$ cat src/rtl/button_debounce.sv
// Pushbutton debouncer with press/release/long-press pulses.
// Synchronizes the raw pin, filters bounce, drives LED toggle and press counter.
module button_debounce #(
    parameter int DEBOUNCE_CYCLES = 100000,
    parameter int LONG_CYCLES     = 100000000,
    parameter bit ACTIVE_LOW      = 1'b1
) (
    input  logic       clk,
    input  logic       rst,
    input  logic       btn,
    output logic       level,
    output logic       press,
    output logic       release_pulse,
    output logic       long_press,
    output logic       toggle,
    output logic [7:0] press_count
);

    localparam int DW = $clog2(DEBOUNCE_CYCLES);
    localparam int HW = $clog2(LONG_CYCLES);
    localparam logic [DW-1:0] DB_LAST   = DW'(DEBOUNCE_CYCLES - 1);
    localparam logic [HW-1:0] HOLD_LAST = HW'(LONG_CYCLES - 2);

    typedef enum logic [2:0] {
        IDLE,
        PRESS_WAIT,
        PRESSED,
        HELD,
        RELEASE_WAIT
    } state_t;

    state_t        state;
    logic          sync1;
    logic          sync2;
    logic          active;
    logic          long_done;
    logic [DW-1:0] db_cnt;
    logic [HW-1:0] hold_cnt;

    // Two-flop synchronizer, reset to the released pin level
    always_ff @(posedge clk) begin
        if (rst) begin
            sync1 <= ACTIVE_LOW;
            sync2 <= ACTIVE_LOW;
        end else begin
            sync1 <= btn;
            sync2 <= sync1;
        end
    end

    assign active = sync2 ^ ACTIVE_LOW;

    // Debounce FSM with registered level, pulses, toggle and counter
    always_ff @(posedge clk) begin
        if (rst) begin
            state         <= IDLE;
            db_cnt        <= '0;
            hold_cnt      <= '0;
            long_done     <= 1'b0;
            level         <= 1'b0;
            press         <= 1'b0;
            release_pulse <= 1'b0;
            long_press    <= 1'b0;
            toggle        <= 1'b0;
            press_count   <= 8'd0;
        end else begin
            press         <= 1'b0;
            release_pulse <= 1'b0;
            long_press    <= 1'b0;
            unique case (state)
                IDLE: begin
                    level <= 1'b0;
                    if (active) begin
                        state  <= PRESS_WAIT;
                        db_cnt <= DW'(1);
                    end
                end
                PRESS_WAIT: begin
                    if (!active) begin
                        state <= IDLE;
                    end else if (db_cnt == DB_LAST) begin
                        state       <= PRESSED;
                        level       <= 1'b1;
                        press       <= 1'b1;
                        toggle      <= ~toggle;
                        press_count <= press_count + 8'd1;
                        hold_cnt    <= '0;
                        long_done   <= 1'b0;
                    end else begin
                        db_cnt <= db_cnt + DW'(1);
                    end
                end
                PRESSED: begin
                    if (!active) begin
                        state  <= RELEASE_WAIT;
                        db_cnt <= DW'(1);
                    end else if (hold_cnt == HOLD_LAST) begin
                        state      <= HELD;
                        long_press <= 1'b1;
                        long_done  <= 1'b1;
                        hold_cnt   <= hold_cnt + HW'(1);
                    end else begin
                        hold_cnt <= hold_cnt + HW'(1);
                    end
                end
                HELD: begin
                    if (!active) begin
                        state  <= RELEASE_WAIT;
                        db_cnt <= DW'(1);
                    end
                end
                RELEASE_WAIT: begin
                    if (active) begin
                        // hold count is kept so a bounce does not restart the long timer
                        state <= long_done ? HELD : PRESSED;
                    end else if (db_cnt == DB_LAST) begin
                        state         <= IDLE;
                        level         <= 1'b0;
                        release_pulse <= 1'b1;
                    end else begin
                        db_cnt <= db_cnt + DW'(1);
                    end
                end
                default: state <= IDLE;
            endcase
        end
    end

endmodule
$ cat config.mk
export PLATFORM = asap7
export DESIGN_NAME = button_debounce
export DESIGN_NICKNAME = d
export VERILOG_FILES = /design/src/rtl/button_debounce.sv
export SDC_FILE = /design/constraint.sdc
export NUM_CORES = 1
export LEC_CHECK = 0
export BUFFER_PORTS_ARGS = -buffer_cell BUFx2_ASAP7_75t_R
export CAP_MARGIN = 30
export CELL_PAD_IN_SITES_DETAIL_PLACEMENT = 1
export CELL_PAD_IN_SITES_GLOBAL_PLACEMENT = 1
export CORE_ASPECT_RATIO = 1.2
export CORE_MARGIN = 3
export CORE_UTILIZATION = 49
export CORNER = TC
export DETAILED_ROUTE_END_ITERATION = 7
export GPL_TIMING_DRIVEN = 0
export PLACE_DENSITY_LB_ADDON = 0.1
export RECOVER_POWER = 50
export SLEW_MARGIN = 30
export SYNTH_ARGS = -nofsm -noshare
export SYNTH_HDL_FRONTEND = slang
export SYNTH_SLANG_ARGS = --single-unit
$ cat constraint.sdc
# times in ps, capacitances in fF
create_clock -name clk -period 408 [get_ports clk]
set_input_delay 81.6 -clock clk [delete_from_list [all_inputs] [get_ports clk]]
set_output_delay 81.6 -clock clk [all_outputs]
set_load 1 [all_outputs]
==> impl_results.md <==
- Final setup violation count: 0
- CTS Sinks: 63
- WL M2: about 380 µm
- Ports: 16
- TritonRoute pass-1 iters: 4
- Max FO, Critical Path: 10
- Leak pwr: 51.7 nW
- Pin count of the biggest net entering global routing: 11
- FP Rows: 40
- Syn nets: about 410
- Post-synthesis sequential area ratio: 0.362
- Setup ws final: ~22 ps
- Grt ovf: 0
- Post-CTS Resized: 0
- RSZ-0062 raised after global routing: false
- Cell variety after synth: 29
- Vias: around 3700
- Worst path arrival time: 437 ps
- M4 routed WL: approximately 55 µm
- Pre-CTS setup slack: 26.4 ps
- Initial DRC count: just over 70
- Final Hold Fails: 0
- Starting Density: 0.508
- DR WL/cell: a little over 2 µm
- Tot GR Track Use: 0.0504
- FMAX: approximately 2.6 GHz
- ANT nets after route: 0
- CTS tree: built
- Top FF cell, synth: DFFHQNx1
- Total CTS buffers: 9
- Core Region: around 100 µm²
- Ant. Diodes: 0
- Dominant cells by area after synthesis: DFFHQNx1, INVx1, OR3x1, AND3x1, OR4x1
- Rel. slew slack: 0.778
- I/O Buffers: 15
- Final net count: 440
- Die X: ~15 µm
- HPWL Detailed: 813 µm
- Post-Syn Area: 50.7 µm²
- Total Die Area: 262 µm²
- DRT Wirelength: 1.08 mm
- Worst-path clk slew: about 22 ps
- Slew Viols, Final: 0
- Final min period: just under 400 ps
- YS warnings: 1
- M3 Wirelength: 614 µm
- Async S/R FF share, synth: 0
- Setup TNS Final: 0 ps
- Max rail drop VDD: between 2 and 2.5 mV
- HP Class: primary input to register
- Worst Setup Start Kind: register
- Total of max-cap violations: 0
- Placer congestion estimate: between 0.5 and 0.6
- # Post-CTS Setup Buffers: 0
- Fillers: ~750
- Vias in the first global route: 3732
- Share of layout cells above drive strength 1: 0.303
- Least-Margin Pin Slew: around 70 ps
- Die Y: 17.1 µm
- Status: complete, no violations
- Seq. cell area: 18.4 µm²
- Post-route DRC: 0
- Worst clock skew: 4.10 ps
- Post-synth top cells: DFFHQNx1, INVx1, OR3x1
- CTS Buffer Depth: 2
- Synth top area share: 0.362
- Most common cell in the netlist: DFFHQNx1
- First-pass GRT wire length: about 1.7 mm
- Worst-Skew Late Latency: 63 ps
- Part of the cycle the worst path needs: 0.946
- Vias per inst: about 7.1
- Synthesized area per cell: roughly 0.12 µm²
- PwrDens: between 6000 and 7000 nW/µm²
- Root buf cell: BUFx4
- Critical path class: register to register
- # hold bufs at CTS: 0
- #FFs+latches synth: 63
- Multi-input combinational cell area: between 20 and 30 µm²
- Worst Path Required: ~460 ps
- Crit end category: register
- Total number of H-tree levels: 3
- Synthesis-to-layout area growth: 10.4%
- Post-synth top area cell: DFFHQNx1
- Post-Synthesis Cells: between 400 and 500
[stage by stage]
stage / instance area, µm² / power, mW / hold slack [ps] / std cells / util
2_1_floorplan: 50.7 / 0.201 / 45.7 / 411 / -
6_report: 56.0 / 0.343 / 39.4 / 522 / 0.561
5_1_grt: 56.0 / 0.351 / 35.2 / 522 / 0.561
4_1_cts: 56.0 / 0.344 / 38.2 / 522 / 0.561
3_3_place_gp: 54.1 / 0.204 / 45.8 / 506 / 0.543
3_5_place_dp: 54.1 / 0.204 / 47.3 / 506 / 0.543
[path summary, 6_finish.rpt]
kind	startpoint	end	slack, ps	depth (start not counted)
worst max-delay path	hold_cnt[3]	hold_cnt[21]	22	7
worst min-delay path	btn	sync1	39	2
worst max register to register	hold_cnt[3]	hold_cnt[21]	22	7
worst min register to register	sync1	sync2	47	1
[layer usage]
layer  GRT usage  up-vias  share of wire
M7             0        -              0
M6             0        0              0
M5        0.0143        0          0.028
M4        0.0169       38          0.051
M3         0.118      127           0.57
M2        0.0912     2019           0.35
M1             -     1498              -
[cell type report]
cell class | instances | area share
Tap cell | 80 | 0.0417
Clock inverter | 1 | 0.00130
Inverter | 60 | 0.0469
Multi-Input combinational cell | 272 | 0.509
Sequential cell | 63 | 0.328
Buffer | 16 | 0.0211
Clock buffer | 15 | 0.0320
Timing Repair Buffer | 15 | 0.0195
[cell families after synthesis]
family          count (synthesis)  share of synthesized area
compound gates                 81                      0.188
simple gates                  175                      0.324
flops                          63                      0.362
buf+inv                        76                     0.0751
xor+xnor                       16                     0.0506
[layout by cell type, fill, tap and decap left out, drive strengths merged, types with 15 or more instances in the layout]
cell type and count:
OR3 28, OR2 19, INV 61, OA211 17, NOR2 19, AO21 17
DFFHQN 63, AND3 27, AND2 15, OAI21 15, BUF 46, OR4 22
[where the power goes]
group          switching, mW  internal, mW  leakage [nW]
clock network         0.0660        0.0803          2.34
registers           0.000462         0.183          13.8
logic                0.00872       0.00452          35.5
total                 0.0752         0.267          51.7
[worst max-delay path, cell delays in order (launching register included)]
cell and delay [ps]:
DFFHQNx1 73, OR5x1 68, OR5x1 70, OR3x1 42, BUFx3 31, INVx1 22
AND5x1 44, OA21x2 22
[registers in the layout, indices dropped and copies added, names as in the netlist]
register	cells
db_cnt	17
toggle	1
sync1	1
press	1
release_pulse	1
state	3
long_press	1
press_count	8
level	1
long_done	1
sync2	1
hold_cnt	27
Power figures use the tool's default switching activity.
